==> src/rtl/pair_sum_pkg.sv <==
// Shared types and the pair adder for pair_sum_reader.
// Holds lane/sum widths and the 9-bit sum helper.
package pair_sum_pkg;

    typedef logic [7:0] byte_t;
    typedef logic [8:0] sum_t;

    localparam byte_t SUM_MAX = 8'hFF;

    function automatic sum_t f_sum(input byte_t a, input byte_t b);
        return {1'b0, a} + {1'b0, b};
    endfunction

endpackage

==> src/rtl/I.sv <==
// Shared two-lane byte interface.
// P1 is the read side, P2 the write side.
interface I;

    logic [7:0] z;
    logic [7:0] y;

    modport P1 (input z, input y);
    modport P2 (output z, output y);

endinterface

==> src/rtl/pair_sum_fifo.sv <==
// DEPTH x 8 result buffer with wrapping pointers.
// Occupancy is kept in a separate counter.
module pair_sum_fifo
    import pair_sum_pkg::*;
#(
    parameter int DEPTH = 4
) (
    input  logic                     clk,
    input  logic                     srst,
    input  logic                     push,
    input  logic                     pop,
    input  byte_t                    wdata,
    output byte_t                    rdata,
    output logic [$clog2(DEPTH):0]   count,
    output logic                     full,
    output logic                     empty
);

    localparam int AW = $clog2(DEPTH);
    localparam int CW = AW + 1;

    byte_t           mem [DEPTH];
    logic [AW-1:0]   wptr;
    logic [AW-1:0]   rptr;
    logic            do_push;
    logic            do_pop;

    assign full    = (count == CW'(DEPTH));
    assign empty   = (count == '0);
    assign do_push = push && !full && !srst;
    assign do_pop  = pop && !empty;
    assign rdata   = mem[rptr];

    // Storage is not reset; only written on an accepted push.
    always_ff @(posedge clk) begin
        if (do_push) begin
            mem[wptr] <= wdata;
        end
    end

    // Pointers wrap modulo DEPTH; count tracks push/pop balance.
    always_ff @(posedge clk) begin
        if (srst) begin
            wptr  <= '0;
            rptr  <= '0;
            count <= '0;
        end else begin
            if (do_push) begin
                wptr <= wptr + 1'b1;
            end
            if (do_pop) begin
                rptr <= rptr + 1'b1;
            end
            case ({do_push, do_pop})
                2'b10:   count <= count + 1'b1;
                2'b01:   count <= count - 1'b1;
                default: count <= count;
            endcase
        end
    end

endmodule

==> src/rtl/pair_sum_reader.sv <==
// Reads lane pairs from I.P1, buffers their 8-bit sums.
// Macro PAIR_SUM_READER_SATURATE_EN selects saturate vs wrap.
module pair_sum_reader
    import pair_sum_pkg::*;
#(
    parameter int DEPTH = 4
) (
    input  logic                     i_clk,
    input  logic                     i_srst,
    I.P1                             u_I,
    input  logic                     i_valid,
    output logic                     o_ready,
    output logic                     o_valid,
    output byte_t                    o_sum,
    input  logic                     i_ready,
    output logic [$clog2(DEPTH):0]   o_count,
    output logic                     o_overflow
);

    sum_t  raw;
    byte_t res;
    byte_t head;
    logic  push;
    logic  pop;
    logic  full;
    logic  empty;

    assign raw = f_sum(u_I.z, u_I.y);

    // Map the 9-bit sum onto the stored byte.
    always_comb begin
        res = raw[7:0];
`ifdef PAIR_SUM_READER_SATURATE_EN
        if (raw[8]) begin
            res = SUM_MAX;
        end
`endif
    end

    assign o_ready = !i_srst && !full;
    assign o_valid = !empty;
    assign push    = i_valid && o_ready;
    assign pop     = o_valid && i_ready;
    assign o_sum   = o_valid ? head : '0;

    pair_sum_fifo #(
        .DEPTH (DEPTH)
    ) u_fifo (
        .clk   (i_clk),
        .srst  (i_srst),
        .push  (push),
        .pop   (pop),
        .wdata (res),
        .rdata (head),
        .count (o_count),
        .full  (full),
        .empty (empty)
    );

    // Sticky carry-out of any accepted pair; only reset clears it.
    always_ff @(posedge i_clk) begin
        if (i_srst) begin
            o_overflow <= 1'b0;
        end else if (push && raw[8]) begin
            o_overflow <= 1'b1;
        end
    end

endmodule

==> src/flat_wrapper.sv <==
// flat-port wrapper written by rule: the top's interface ports become plain ports
module pair_sum_reader_flat import pair_sum_pkg::*;
#(
    parameter int DEPTH = 4
)
  (i_clk, i_srst, i_valid, o_ready, o_valid, o_sum, i_ready, o_count, o_overflow, u_I_z, u_I_y);
  I u_I_i ();
  input  logic i_clk;
  input  logic i_srst;
  input  logic i_valid;
  output logic o_ready;
  output logic o_valid;
  output byte_t o_sum;
  input  logic i_ready;
  output logic [$clog2(DEPTH):0] o_count;
  output logic o_overflow;
  input wire logic [$bits(u_I_i.z)-1:0] u_I_z;
  input wire logic [$bits(u_I_i.y)-1:0] u_I_y;
  assign u_I_i.z = u_I_z;
  assign u_I_i.y = u_I_y;
  pair_sum_reader #(.DEPTH(DEPTH)) u_core (.i_clk(i_clk), .i_srst(i_srst), .u_I(u_I_i), .i_valid(i_valid), .o_ready(o_ready), .o_valid(o_valid), .o_sum(o_sum), .i_ready(i_ready), .o_count(o_count), .o_overflow(o_overflow));
endmodule
==> config.mk <==
export PLATFORM = ihp-sg13g2
export DESIGN_NAME = pair_sum_reader_flat
export DESIGN_NICKNAME = d
export VERILOG_FILES = /design/src/rtl/pair_sum_pkg.sv /design/src/rtl/I.sv /design/src/rtl/pair_sum_fifo.sv /design/src/rtl/pair_sum_reader.sv /design/src/flat_wrapper.sv
export SDC_FILE = /design/constraint.sdc
export NUM_CORES = 1
export LEC_CHECK = 0
export BUFFER_PORTS_ARGS = -buffer_cell sg13g2_buf_2
export CAP_MARGIN = 20
export CORE_MARGIN = 24
export CORE_UTILIZATION = 60
export DETAILED_ROUTE_END_ITERATION = 8
export PLACE_DENSITY_LB_ADDON = 0.15
export SLEW_MARGIN = 20
export SYNTH_ARGS = -nofsm -noshare
export SYNTH_HDL_FRONTEND = slang
export SYNTH_SLANG_ARGS = --single-unit
==> constraint.sdc <==
create_clock -name i_clk -period 1.8 [get_ports i_clk]
set_input_delay 0.09 -clock i_clk [delete_from_list [all_inputs] [get_ports i_clk]]
set_output_delay 0.09 -clock i_clk [all_outputs]
set_load 0.01 [all_outputs]
# After elaboration in Yosys (flattened, before gate mapping)
# Memories as Yosys holds them, arrays and structs flattened. A register that Yosys moved wholly into a read port is not among the register bits.
# Cells that the tools add are included.
[classes]
reduce_logical = 12
n_addsub = 5
muxes = 6
n_eq_ne = 3
[ops]
columns = ["op", "n"]
rows = [
  ["$add A8 B8 Y9", 1],
  ["$mux W8", 1],
  ["$logic_and A1 B1 Y1", 7],
  ["$pmux W3 S2", 1],
  ["$add A2 B1 Y2 const B", 2],
  ["$mux W2", 2],
  ["$add A3 B1 Y3 const B", 1],
  ["$eq A3 B3 Y1 const B", 1],
  ["$logic_not A1 Y1", 3],
  ["$logic_not A3 Y1", 1],
  ["$sub A3 B1 Y3 const B", 1],
  ["$eq A2 B1 Y1 const B", 1],
  ["$eq A2 B2 Y1 const B", 1],
  ["$mux W1", 2],
  ["$reduce_bool A2 Y1", 1],
]
[word_totals]
n_memories = 1
mem_bits_rw = 32
reg_bits = 8
output_inout_bits = 14
wordCells = 31
input_bits = 20
[memory_table]
columns = ["memory", "words", "width", "rd", "rd_ports_with_merged_regs", "write_ports", "line", "source"]
rows = [
  ["u_core.u_fifo.mem", 4, 8, 1, 1, 1, "pair_sum_fifo.sv:22", "byte_t mem [DEPTH];"],
]

# Depth between registers and ports, before layout
# Gate-level depths: netlist of the first run.
[logic_depth]
ltp_word = 8
mapped_depth = 10
depth_no_buf = 7

# Hierarchy
# From an unflattened synthesis of the first run, not the netlist that was laid out.
[unflattened]
hier_cells = 222
hier_area_um2 = 4461.5
[modules_own_cells]
columns = ["module", "n_inst", "area_each_um2", "cells_each", "seq_area_each_um2"]
rows = [
  ["pair_sum_fifo", 1, 3518.1, 134, 2008.5],
  ["pair_sum_reader", 1, 943.4, 88, 49.0],
]

# Least setup slack after synthesis of the first run
# No wires, ideal clock.
[synth_path]
path_kind = "reg-to-reg"
start = "register u_core.u_fifo.count[0]"
end = "memory u_core.u_fifo.mem[1][1] in the netlist's numbering"
n_path_buf = 3
path_stages_with_launch = 10
arrival_ps = 1097
setup_ps = 130
required_time_ps = 1670
period_less_slack_ps = 1226
slack_ps = 574
path_cell_list = "dfrbpq_1 buf_2 nor2_1 a21oi_1 and2_1 nand2_1 or2_1 buf_4 buf_4 o21ai_1"
[synth_between]
elab_chain_cells = 8
[synth_rtl]
columns = ["item", "line", "source"]
rows = [
  ["from (decl)", "pair_sum_fifo.sv:14", "output logic [$clog2(DEPTH):0] count,"],
  ["from (signal assigned)", "pair_sum_fifo.sv:55", "2'b10: count <= count + 1'b1;"],
  ["from (signal assigned)", "pair_sum_fifo.sv:56", "2'b01: count <= count - 1'b1;"],
  ["from (signal assigned)", "pair_sum_fifo.sv:57", "default: count <= count;"],
  ["$eq A3 B3 Y1", "pair_sum_fifo.sv:28", "assign full = (count == CW'(DEPTH));"],
  ["$logic_not A1 Y1", "pair_sum_reader.sv:40", "assign o_ready = !i_srst && !full;"],
  ["$logic_and A1 B1 Y1", "pair_sum_reader.sv:40", ""],
  ["named net o_ready", "flat_wrapper.sv:11", "output logic o_ready;"],
  ["$logic_and A1 B1 Y1", "pair_sum_reader.sv:42", "assign push = i_valid && o_ready;"],
  ["$logic_and A1 B1 Y1 (2 in a row)", "pair_sum_fifo.sv:30", "assign do_push = push && !full && !srst;"],
  ["$mux W1", "pair_sum_fifo.sv:36", "if (do_push) begin"],
  ["$mux W1 (implied by the code)", "pair_sum_fifo.sv:37", "mem[wptr] <= wdata;"],
  ["to (decl)", "pair_sum_fifo.sv:22", ""],
]
# The timed path passes the listed nets, and every way through them passes these cells.

==> summary.md, run 1 <==
| Metric | Value |
|---|---|
| Status | `finished clean` |
| Drt drc | `0` |
| Slew headroom | `a little over 80%` |
| WHS | `103.1 ps` |
| Clock sink count | `42` |
| Routed WL | `roughly 6.6 mm` |
| Period minus WS final | `1279 ps` |
| Largest fanout on the critical path | `8` |
| Slowest cell on crit path | `dfrbpq_1` |
| Fin. Hold Viols | `0` |
| Most common cell in the netlist | `nand2_1` |
| Post-Place Cell Area | `0.004652 mm2` |
| I/O Pins | `34` |
| Max-fanout violation count | `0` |
| Xor/xnor share of the synthesized area | `between 6 and 7%` |
| Max stage delay on crit path | `470 ps` |
| Crit path cell chain | `mux4_1, nor2b_1, buf_2` |
| Core Area | `roughly 0.0065 mm2` |
| Wire length per cell | `roughly 20 um` |
| Syn Area/Cell | `17.50 um2` |
| Total power | `2382 uW` |
| Clock Pin Slew Worst Setup and Hold Paths | `~40 ps` |
| Worst path top cell family by delay | `flip-flops` |
| Netlist Area Pre-Place | `roughly 0.0041 mm2` |
| Hold Crit Class | `in2reg` |
| Worst skew pair latency | `between 200 and 250 ps` |
| Vias in the first global route | `around 1900` |
| CTS tree | `built` |
| First-pass GRT wire length | `about 11 mm` |
| Total routing usage reported by global routing | `under 10%` |
| Power density over the cells | `roughly 500 mW/mm2` |
| Num tapcells | `0` |
| Register bit count reported by yosys | `42` |
| Fin area | `0.004832 mm2` |
| Total grt overflow | `0` |
| Largest family of logic cells by synthesized area | `simple AND/OR/NAND/NOR gates` |
| Largest area contributor in the netlist | `dfrbpq_1` |
| Initial core utilization | `approximately 63%` |
| Post-DR vias/cell | `~5.4` |
| Register area share after synthesis | `50.47%` |
| HPWL after DPL | `roughly 5.3 mm` |
| Placer's final routability congestion estimate | `between 0.4 and 0.5` |
| Ranking of synthesized cells by area | `dfrbpq_1 50%, nand2_1 7.8%, o21ai_1 7.8%, mux4_1 7.5%, xor2_1 3.6%` |
| CTS Buf Count | `9` |
| CP Class | `reg2out` |
| Nets | `340` |
| Critical Path RT | `1710 ps` |
| Simple-Gate Fraction of Synth Area | `between 10% and 20%` |
| Pre-CTS WS | `slightly below 400 ps` |
| Largest net degree at the start of global routing | `9` |
| CP Launch Type | `register` |
| Synth Warn # | `1` |
| Yosys top cell area share | `50.47%` |
| Worst path bufs/invs | `1` |
| Synth top cells by count | `44 x nand2_1, 42 x dfrbpq_1, 35 x o21ai_1` |
| Peak VDD IR | `~0.0042 V` |
| H-tree Lvls | `3` |
| Predominant post-synthesis flop cell | `dfrbpq_1` |
| Routed Antenna Nets | `0` |
| Die H | `roughly 130 um` |
| Drt pass-1 iters | `4` |
| Vias | `roughly 1700` |
| PortBufs | `33` |
| Pleak | `0.1317 uW` |
| Clock Tree Buf Depth | `2` |
| R2r setup slk | `roughly 560 ps` |
| Resize count post-CTS | `0` |
| Die width | `130.4 um` |
| Final WS setup | `between 500 and 600 ps` |
| Row Count | `21` |
| CTS root buf | `buf_4` |
| First DRT Iteration DRCs | `65` |
| Multiplexer share of the synthesized area | `~7.5%` |
| Cells after synthesis | `233` |
| Unrepaired setup endpoints after global routing | `no` |
| Period utilization | `a little over 70%` |
| ANT cells | `0` |
| Final setup viols | `0` |
| DIE AREA | `between 0.015 and 0.02 mm2` |
| Kind of end point of the critical path | `primary output` |
| Area delta synth->final | `18.51%` |
| Worst Clk Skew | `just under 6 ps` |
| Max cap viols | `0` |
| Actual slew at the worst max-slew pin | `about 440 ps` |
| Distinct cells, synth | `30` |
| Share of cells above drive strength 1 | `14.20%` |
| FMAX | `slightly below 0.8 GHz` |
| Final TNS setup | `0 ps` |
| Antenna violations before repair | `0` |
| Compound-Gate Fraction of Synth Area | `12.19%` |
| CP Data Arrival Time | `between 1000 and 1500 ps` |
| Slew Limit Fails | `0` |
==> state kept, by name, summed over array words and instances (netlist names), named ones only <==
signal and cells:
u_core.u_fifo.wptr 2, u_core.u_fifo.count 3, u_core.u_fifo.mem 32, u_core.o_overflow 1, u_core.u_fifo.rptr 2
==> metrics by stage <==
| stage | util (%) | std cells |
|---|---|---|
| after global routing | 74.16 | 324 |
| after floorplan | - | 274 |
| final | 74.16 | 324 |
| after detailed placement | 71.40 | 308 |
| after global placement | 71.40 | 308 |
| after CTS | 74.16 | 324 |
==> repair_timing <==
item / 4_1_cts / 5_1_grt
setup buffers: 0 / 0
hold buffers: 1 / 0
endpoints found under the hold margin: 1 / 0
==> cells by family after synthesis <==
family / count (synthesis)
flops: 42
xor+xnor: 19
buf+inv: 16
compound gates: 52
other cells: 1
simple gates: 95
mux: 8
==> worst register-to-register path, delay by kind of cell (launching register included) <==
kind,cells,stage delay (ps)
buffers and inverters,1,150
and+or+nand+nor,4,480
DFF,1,260
AOI/OAI and AO/OA,2,220
==> placed cells by master (no fill, tap or decap), types with 2 or more instances in the layout <==
| cell type | n |
|---|---|
| nor3_1 | 4 |
| nor2b_1 | 11 |
| a21oi_1 | 10 |
| xor2_1 | 10 |
| buf_1 | 12 |
| nor2_1 | 12 |
| nand3_1 | 6 |
| a21o_1 | 3 |
| xnor2_1 | 9 |
| a22oi_1 | 2 |
| dfrbpq_1 | 42 |
| nand2_1 | 44 |
| buf_4 | 9 |
| o21ai_1 | 35 |
| buf_2 | 33 |
| and2_1 | 4 |
| nor3_2 | 2 |
| inv_1 | 11 |
| nand2b_1 | 2 |
| tiehi | 42 |
| mux4_1 | 8 |
| a221oi_1 | 2 |
| nor4_1 | 3 |
==> metal layers <==
metal / vias to the layer above / track usage (%) / part of all wire, % / wire, um
Metal5: - / 0 / 0.12 / 8
Metal1: 977 / - / - / -
Metal2: 752 / 13.65 / 55 / 3612
Metal4: 2 / 0 / 1.1 / 72
Metal3: 18 / 8.861 / 44 / 2909
==> path summary, 6_finish.rpt <==
path | from | endpoint | cells after the start
hold / removal | u_I_y[7] | u_core.o_overflow | 3
setup / recovery | register | o_sum[5] | 3
hold reg to reg | u_core.u_fifo.mem[2][0] | u_core.u_fifo.mem[2][0] | 2
setup reg to reg | u_core.u_fifo.count[1] | u_core.u_fifo.mem[1][0] | 7
==> power by group <==
part	internal, uW	switching (uW)	total (uW)
combinational	214	193	407
sequential	1500	74.6	1570
clock	194	208	401
total	1910	475	2380
==> cell type report <==
class | count | area [um2]
Sequential cell | 42 | 2058
Clock inverter | 6 | 32.66
Clock buffer | 9 | 130.6
Tie cell | 42 | 304.8
Fill cell | 289 | 1684
Multi-Input combinational cell | 174 | 1876
Timing Repair Buffer | 46 | 402.8
Inverter | 5 | 27.22
(Power assumes the default switching activity.)
==> inputs of run 2 (changes only) <==
Settings changed: ABC_AREA set to 1, CORE_UTILIZATION 60 to 51.
Clock period 1.8 ns to 1.1 ns, I/O delays scaled along.
==> summary.md, run 2 <==
| Metric | Value |
|---|---|
| Commonest non-fill, non-tap cells in the layout | `45 x buf_2, 42 x tiehi, 40 x dfrbpq_1 (was 44 x nand2_1, 42 x dfrbpq_1, 42 x tiehi)` |
| Final TNS setup | `0 ps (unchanged)` |
| Total routing usage reported by global routing | `5.590% (was 5.491%)` |
| Period utilization | `a little over nine tenths` |
| Netlist Area Pre-Place | `0.003970 mm2 (was 0.004077 mm2)` |
| Core Area | `0.007305 mm2 (was 0.006516 mm2)` |
| Final setup viols | `0 (unchanged)` |
| Distinct cells, synth | `21 (was 30)` |
| Post-DR vias/cell | `5.112 (was 5.398)` |
| Period minus WS final | `around 1000 ps` |
| Hold Crit Class | `in2reg (unchanged)` |
| CP Launch Type | `register (unchanged)` |
| Cells after synthesis | `255 (was 233)` |
| Predominant post-synthesis flop cell | `dfrbpq_1 (unchanged)` |
| Biggest register | `u_core.u_fifo.mem (unchanged)` |
| WHS Path Cells | `5 (was 3)` |
| Vias in the first global route | `1964 (was 1876)` |
| Initial core utilization | `54.35% (was 62.57%)` |
| Worst Hold Path EP | `u_core.o_overflow (unchanged)` |
| Clock Tree Buf Depth | `2 (unchanged)` |
| CTS Buf Count | `9 (unchanged)` |
| CP Class | `reg2reg (was reg2out)` |
| Largest net degree at the start of global routing | `9 (unchanged)` |
| Critical Path RT | `1200 ps (was 1710 ps)` |
| Share of cells above drive strength 1 | `21.41% (was 14.20%)` |
| H-tree Lvls | `3 (unchanged)` |
| Slew headroom | `92.24% (was 82.28%)` |
| WHS | `102.8 ps (was 103.1 ps)` |
| Syn Area/Cell | `15.57 um2 (was 17.50 um2)` |
| Routed WL | `7.249 mm (was 6.602 mm)` |
| Max reg flops | `32 (unchanged)` |
| Row Count | `22 (was 21)` |
| First-pass GRT wire length | `11.53 mm (was 10.89 mm)` |
| I/O Pins | `34 (unchanged)` |
| Num tapcells | `0 (unchanged)` |
| CP Data Arrival Time | `1150 ps (was 1190 ps)` |
| Peak VDD IR | `0.004750 V (was 0.004188 V)` |
| Status | `finished clean (unchanged)` |
| First DRT Iteration DRCs | `195 (was 65)` |
| Area delta synth->final | `28.02% (was 18.51%)` |
| FMAX | `approximately 0.96 GHz` |
| Power density over the cells | `1001 mW/mm2 (was 492.9 mW/mm2)` |
| R2r setup slk | `60 ps (was 560 ps)` |
| Wire length per cell | `18.93 um (was 20.38 um)` |
| Ranking of synthesized cells by area | `dfrbpq_1 52%, a21oi_1 8.9%, o21ai_1 5.7%, nor2_1 5.1%, nand2_1 4.6% (was dfrbpq_1 50%, nand2_1 7.8%, o21ai_1 7.8%, mux4_1 7.5%, xor2_1 3.6%)` |
| FF-to-FF End | `u_core.u_fifo.mem[3][2] (was u_core.u_fifo.mem[1][0])` |
| Total power | `5088 uW (was 2382 uW)` |
| Antenna violations before repair | `0 (unchanged)` |
| Largest fanout on the critical path | `4 (was 8)` |
| Worst Clk Skew | `3.867 ps (was 5.836 ps)` |
| R2R Path Start | `u_core.u_fifo.count[0] (was u_core.u_fifo.count[1])` |
| Final WS setup | `58.03 ps (was 520.7 ps)` |
| Routed Antenna Nets | `0 (unchanged)` |
| Max cap viols | `0 (unchanged)` |
| DP Cell Count | `359 (was 308)` |
| Register bit count reported by yosys | `42 (unchanged)` |
| Kind of end point of the critical path | `register (was primary output)` |
| Vias | `1958 (was 1749)` |
| Synth Warn # | `1 (unchanged)` |
| Non-Filler Instances | `383 (was 324)` |
| PortBufs | `33 (unchanged)` |
| Synth top cells by count | `42 x dfrbpq_1, 39 x a21oi_1, 28 x nor2_1 (was 44 x nand2_1, 42 x dfrbpq_1, 35 x o21ai_1)` |
| Total grt overflow | `0 (unchanged)` |
| Die width | `136.2 um (was 130.4 um)` |
| Clock sink count | `42 (unchanged)` |
| CTS tree | `built (unchanged)` |
| Drt pass-1 iters | `4 (unchanged)` |
| CTS root buf | `buf_4 (unchanged)` |
| R2R cell count | `8 (was 7)` |
| Commonest non-fill, non-tap cell in the layout | `buf_2 (was nand2_1)` |
| Hold Crit Start | `u_I_y[7] (unchanged)` |
| Placer's final routability congestion estimate | `0.4658 (was 0.4934)` |
| Drt drc | `0 (unchanged)` |
| Clock Pin Slew Worst Setup and Hold Paths | `40 ps (about the same)` |
| HPWL after DPL | `5.820 mm (was 5.255 mm)` |
| Max-fanout violation count | `0 (unchanged)` |
| DIE AREA | `0.01856 mm2 (was 0.01701 mm2)` |
| Pre-CTS WS | `-134.4 ps (was 388.5 ps)` |
| Fin. Hold Viols | `0 (unchanged)` |
| Worst skew pair latency | `220 ps (about the same)` |
| Register area share after synthesis | `51.83% (was 50.47%)` |
| Yosys top cell area share | `51.83% (was 50.47%)` |
| Unrepaired setup endpoints after global routing | `yes (was no)` |
| Largest area contributor in the netlist | `dfrbpq_1 (unchanged)` |
| Most common cell in the netlist | `dfrbpq_1 (was nand2_1)` |
| Slew Limit Fails | `0 (unchanged)` |
| ANT cells | `0 (unchanged)` |
| Biggest regs | `u_core.u_fifo.mem: 32 flops, u_core.u_fifo.count: 3 flops (unchanged)` |
| Pleak | `0.1607 uW (was 0.1317 uW)` |
| Nets | `399 (was 340)` |
| Die H | `136.2 um (was 130.4 um)` |
| Actual slew at the worst max-slew pin | `194.5 ps (was 444.3 ps)` |
run 2: critical path: stages, from the launching register on:
cell      delay [ps]
dfrbpq_2         190
nor2_2            50
a21oi_2           70
nand2_2           80
nor2_2            80
inv_2             50
nor2_2           120
buf_2            130
mux2_1           150
run 2: through the flow:
step	instance area, um2	util, %
floorplan	4311	-
CTS	4999	68.43
global route	5082	69.57
detailed placement	4797	65.67
global placement	4797	65.67
finish	5082	69.57
run 2: cell type report:
cell class	instances	area, um2
Clock buffer	9	130.6
Clock inverter	6	32.66
Fill cell	386	2223
Inverter	26	147.0
Multi-Input combinational cell	177	1711
Sequential cell	42	2061
Tie cell	42	304.8
Timing Repair Buffer	81	694.9
run 2: kinds of logic (layout without fill, tap and decap cells):
kind of cell              Yosys count  count (layout)  synth area share [%]
other                               1              42                0.1828
xor gates and xnor gates           15              15                 5.485
AOI/OAI and AO/OA                  65              65                 14.90
and+or+nand+nor                    91              91                 19.38
DFF                                42              42                 51.83
muxes                               6               6                 2.742
buffers and inverters              35             122                 5.485
run 2: where the power goes:
part	switching (uW)	total (uW)	internal, uW
clock	343	660	317
sequential	157	2950	2790
combinational	824	1480	655
run 2: repair_timing:
action / CTS / global route
endpoints found under the hold margin: 3 / 0
pin swaps: 1 / 6
endpoints found under the setup margin: 3 / 30
resized for setup: 1 / 15
hold buffers: 1 / 0
setup buffers: 2 / 6
run 2: metal layers:
| layer | wire length [um] | global-route usage, % | share of wire, % | up-vias |
|---|---|---|---|---|
| Metal1 | - | - | - | 1069 |
| Metal2 | 3792 | 14.59 | 52 | 831 |
| Metal3 | 3096 | 8.484 | 43 | 56 |
| Metal4 | 334 | 0 | 4.6 | 2 |
| Metal5 | 25 | 0 | 0.34 | - |
run 2: worst max path at each step:
stage / start / to / slack [ps] / cells past startpoint
global placement: u_I_z[0] / u_core.u_fifo.mem[0][7] / -80 / 16
CTS: u_core.u_fifo.count[0] / o_sum[2] / 10 / 6
global route: u_core.u_fifo.count[1] / u_core.u_fifo.mem[3][2] / -20 / 8
floorplan: u_core.u_fifo.count[1] / u_core.u_fifo.count[2] / 8 / 10
finish: u_core.u_fifo.count[0] / u_core.u_fifo.mem[3][2] / 60 / 8
detailed placement: u_I_z[0] / u_core.u_fifo.mem[0][7] / -130 / 16
==> inputs of run 3 (changes only) <==
Settings changed: PLACE_DENSITY_LB_ADDON 0.15 to 0.1.
==> summary.md, run 3 (synthesis gave the netlist of run 2 again) <==
| Metric | Value |
|---|---|
| Worst path depth | `9 (was 8)` |
| DIE AREA | `0.01856 mm2 (unchanged)` |
| Slowest cell on crit path | `dfrbpq_2 (unchanged)` |
| Share of cells above drive strength 1 | `22.75% (was 21.41%)` |
| Row Count | `22 (unchanged)` |
| Core Area | `0.007305 mm2 (unchanged)` |
| Num tapcells | `0 (unchanged)` |
| R2r setup slk | `50 ps (was 60 ps)` |
| Pleak | `0.1626 uW (was 0.1607 uW)` |
| Routed Antenna Nets | `0 (unchanged)` |
| Area delta synth->final | `27.24% (was 28.02%)` |
| Worst path bufs/invs | `2 (unchanged)` |
| R2R cell count | `9 (was 8)` |
| Reg area | `0.002063 mm2 (was 0.002061 mm2)` |
| Period utilization | `95.77% (was 94.72%)` |
| Total grt overflow | `0 (unchanged)` |
| CTS tree | `built (unchanged)` |
| Slew Limit Fails | `0 (unchanged)` |
| Worst skew pair latency | `230 ps (was 220 ps)` |
| Post-DR vias/cell | `4.897 (was 5.112)` |
| Drt pass-1 iters | `4 (unchanged)` |
| HPWL after DPL | `5.413 mm (was 5.820 mm)` |
| Kind of end point of the critical path | `register (unchanged)` |
| Power density over the cells | `1003 mW/mm2 (was 1001 mW/mm2)` |
| Wire length per cell | `18.53 um (was 18.93 um)` |
| CTS Buf Count | `9 (unchanged)` |
| WL Metal3 | `3.040 mm (was 3.096 mm)` |
| ANT cells | `0 (unchanged)` |
| Die width | `136.2 um (unchanged)` |
| Fin area | `0.005051 mm2 (was 0.005082 mm2)` |
| Actual slew at the worst max-slew pin | `193.4 ps (was 194.5 ps)` |
| Max reg flops | `32 (unchanged)` |
| Worst setup endpoint | `u_core.u_fifo.count[2] (was u_core.u_fifo.mem[3][2])` |
| Vias | `1851 (was 1958)` |
| First-pass GRT wire length | `10.97 mm (was 11.53 mm)` |
| Biggest regs | `u_core.u_fifo.mem: 32 flops, u_core.u_fifo.count: 3 flops (unchanged)` |
| Unrepaired setup endpoints after global routing | `yes (unchanged)` |
| Vias in the first global route | `1899 (was 1964)` |
| R2R Path Start | `u_core.u_fifo.count[0] (unchanged)` |
| Commonest non-fill, non-tap cells in the layout | `48 x buf_2, 42 x tiehi, 39 x dfrbpq_1 (was 45 x buf_2, 42 x tiehi, 40 x dfrbpq_1)` |
| Worst path top cell family by delay | `simple AND/OR/NAND/NOR gates (unchanged)` |
| Crit path cell chain | `nor2_2, a21oi_2, nand2_2, buf_2, inv_1, nor2_2, a22oi_1, nor2b_1, nor3_1 (was nor2_2, a21oi_2, nand2_2, nor2_2, inv_2, nor2_2, buf_2, mux2_1)` |
| Die H | `136.2 um (unchanged)` |
| FF-to-FF End | `u_core.u_fifo.count[2] (was u_core.u_fifo.mem[3][2])` |
| FMAX | `0.9493 GHz (was 0.9597 GHz)` |
| Routed WL | `7.006 mm (was 7.249 mm)` |
| Final setup viols | `0 (unchanged)` |
| Commonest non-fill, non-tap cell in the layout | `buf_2 (unchanged)` |
| Max-fanout violation count | `0 (unchanged)` |
| Largest net degree at the start of global routing | `9 (unchanged)` |
| Fin. Hold Viols | `0 (unchanged)` |
| Initial core utilization | `54.35% (unchanged)` |
| PortBufs | `33 (unchanged)` |
| Worst Clk Skew | `2.877 ps (was 3.867 ps)` |
| CP Data Arrival Time | `1140 ps (was 1150 ps)` |
| Area of the multi-input gates | `0.001713 mm2 (was 0.001711 mm2)` |
| Fillers | `384 (was 386)` |
| Clock Pin Slew Worst Setup and Hold Paths | `50 ps (was 40 ps)` |
| Total routing usage reported by global routing | `5.396% (was 5.590%)` |
| Hold Crit Class | `in2reg (unchanged)` |
| CTS root buf | `buf_4 (unchanged)` |
| First DRT Iteration DRCs | `118 (was 195)` |
| Drt drc | `0 (unchanged)` |
| Clock sink count | `42 (unchanged)` |
| Post-Place Cell Area | `0.004785 mm2 (was 0.004797 mm2)` |
| Cell mode on critical path | `nor2_2 (unchanged)` |
| Critical Path RT | `1190 ps (was 1200 ps)` |
| Final TNS setup | `0 ps (unchanged)` |
| Max stage delay on crit path | `190 ps (about the same)` |
| CP Class | `reg2reg (unchanged)` |
| Util after Layout | `69.15% (was 69.57%)` |
| Slew headroom | `92.29% (was 92.24%)` |
| Nets | `394 (was 399)` |
| Peak VDD IR | `0.01357 V (was 0.004750 V)` |
| I/O Pins | `34 (unchanged)` |
| Clock Tree Buf Depth | `2 (unchanged)` |
| Worst setup path start | `u_core.u_fifo.count[0] (unchanged)` |
| CP Launch Type | `register (unchanged)` |
| Max cap viols | `0 (unchanged)` |
| Antenna violations before repair | `0 (unchanged)` |
| Routed Metal4 length | `109 um (was 334 um)` |
| Placer's final routability congestion estimate | `0.4656 (was 0.4658)` |
| Period minus WS final | `1053 ps (was 1042 ps)` |
| Wire length on Metal2 | `3.850 mm (was 3.792 mm)` |
| Biggest register | `u_core.u_fifo.mem (unchanged)` |
| H-tree Lvls | `3 (unchanged)` |
| Largest fanout on the critical path | `4 (unchanged)` |
| Status | `finished clean (unchanged)` |
==> run 3: per-stage QoR <==
step,cells,worst slack (ps),power [uW],hold WS [ps]
detailed placement,357,-101.0,4395,199.4
floorplan,296,7.984,3830,210.8
global route,378,-29.26,5384,124.2
CTS,375,3.017,5074,104.2
global placement,357,-81.18,4363,202.2
finish,378,46.54,5066,106.7
==> run 3: power by group <==
group	internal, uW	switching [uW]
registers	2790	147
clock network	317	353
logic	649	806
==> run 3: layout make-up <==
type / instances / area share (%)
flip-flops and latches: 42 / 40.84
multi-input cells: 177 / 33.91
repair buffers: 76 / 13.11
tie cells: 42 / 6.034
inverters: 26 / 2.874
clock buffers: 9 / 2.586
clock inverters: 6 / 0.6466
==> run 3: how the worst min path moves through the flow <==
stage                   from                      to  slack, ps  cells after the start
finish              u_I_y[7]       u_core.o_overflow        110                      5
global route        u_I_z[7]       u_core.o_overflow        120                      5
CTS                 u_I_y[7]       u_core.o_overflow        100                      5
detailed placement    i_srst  u_core.u_fifo.count[1]        200                      2
global placement      i_srst  u_core.u_fifo.count[1]        200                      2
floorplan             i_srst       u_core.o_overflow        210                      2
==> run 3: worst register-to-register path: stages, from the launching register on <==
cell,delay (ps)
dfrbpq_2,190
nor2_2,80
a21oi_2,80
nand2_2,70
buf_2,100
inv_1,50
nor2_2,70
a22oi_1,90
nor2b_1,100
nor3_1,90
==> run 3: repair_timing <==
| item | CTS | global route |
|---|---|---|
| endpoints found under the setup margin | 8 | 31 |
| resized for setup | 2 | 17 |
| hold endpoints to repair | 2 | 0 |
| setup buffers | 2 | 3 |
| pin swaps | 1 | 4 |
| hold buffers | 1 | 0 |
==> run 3: layer usage <==
| layer | GRT usage (%) | vias up | part of all wire (%) |
|---|---|---|---|
| Metal1 | - | 1056 | - |
| Metal2 | 13.23 | 760 | 55 |
| Metal3 | 8.855 | 31 | 43 |
| Metal4 | 0 | 4 | 1.6 |
| Metal5 | 0 | - | 0.071 |
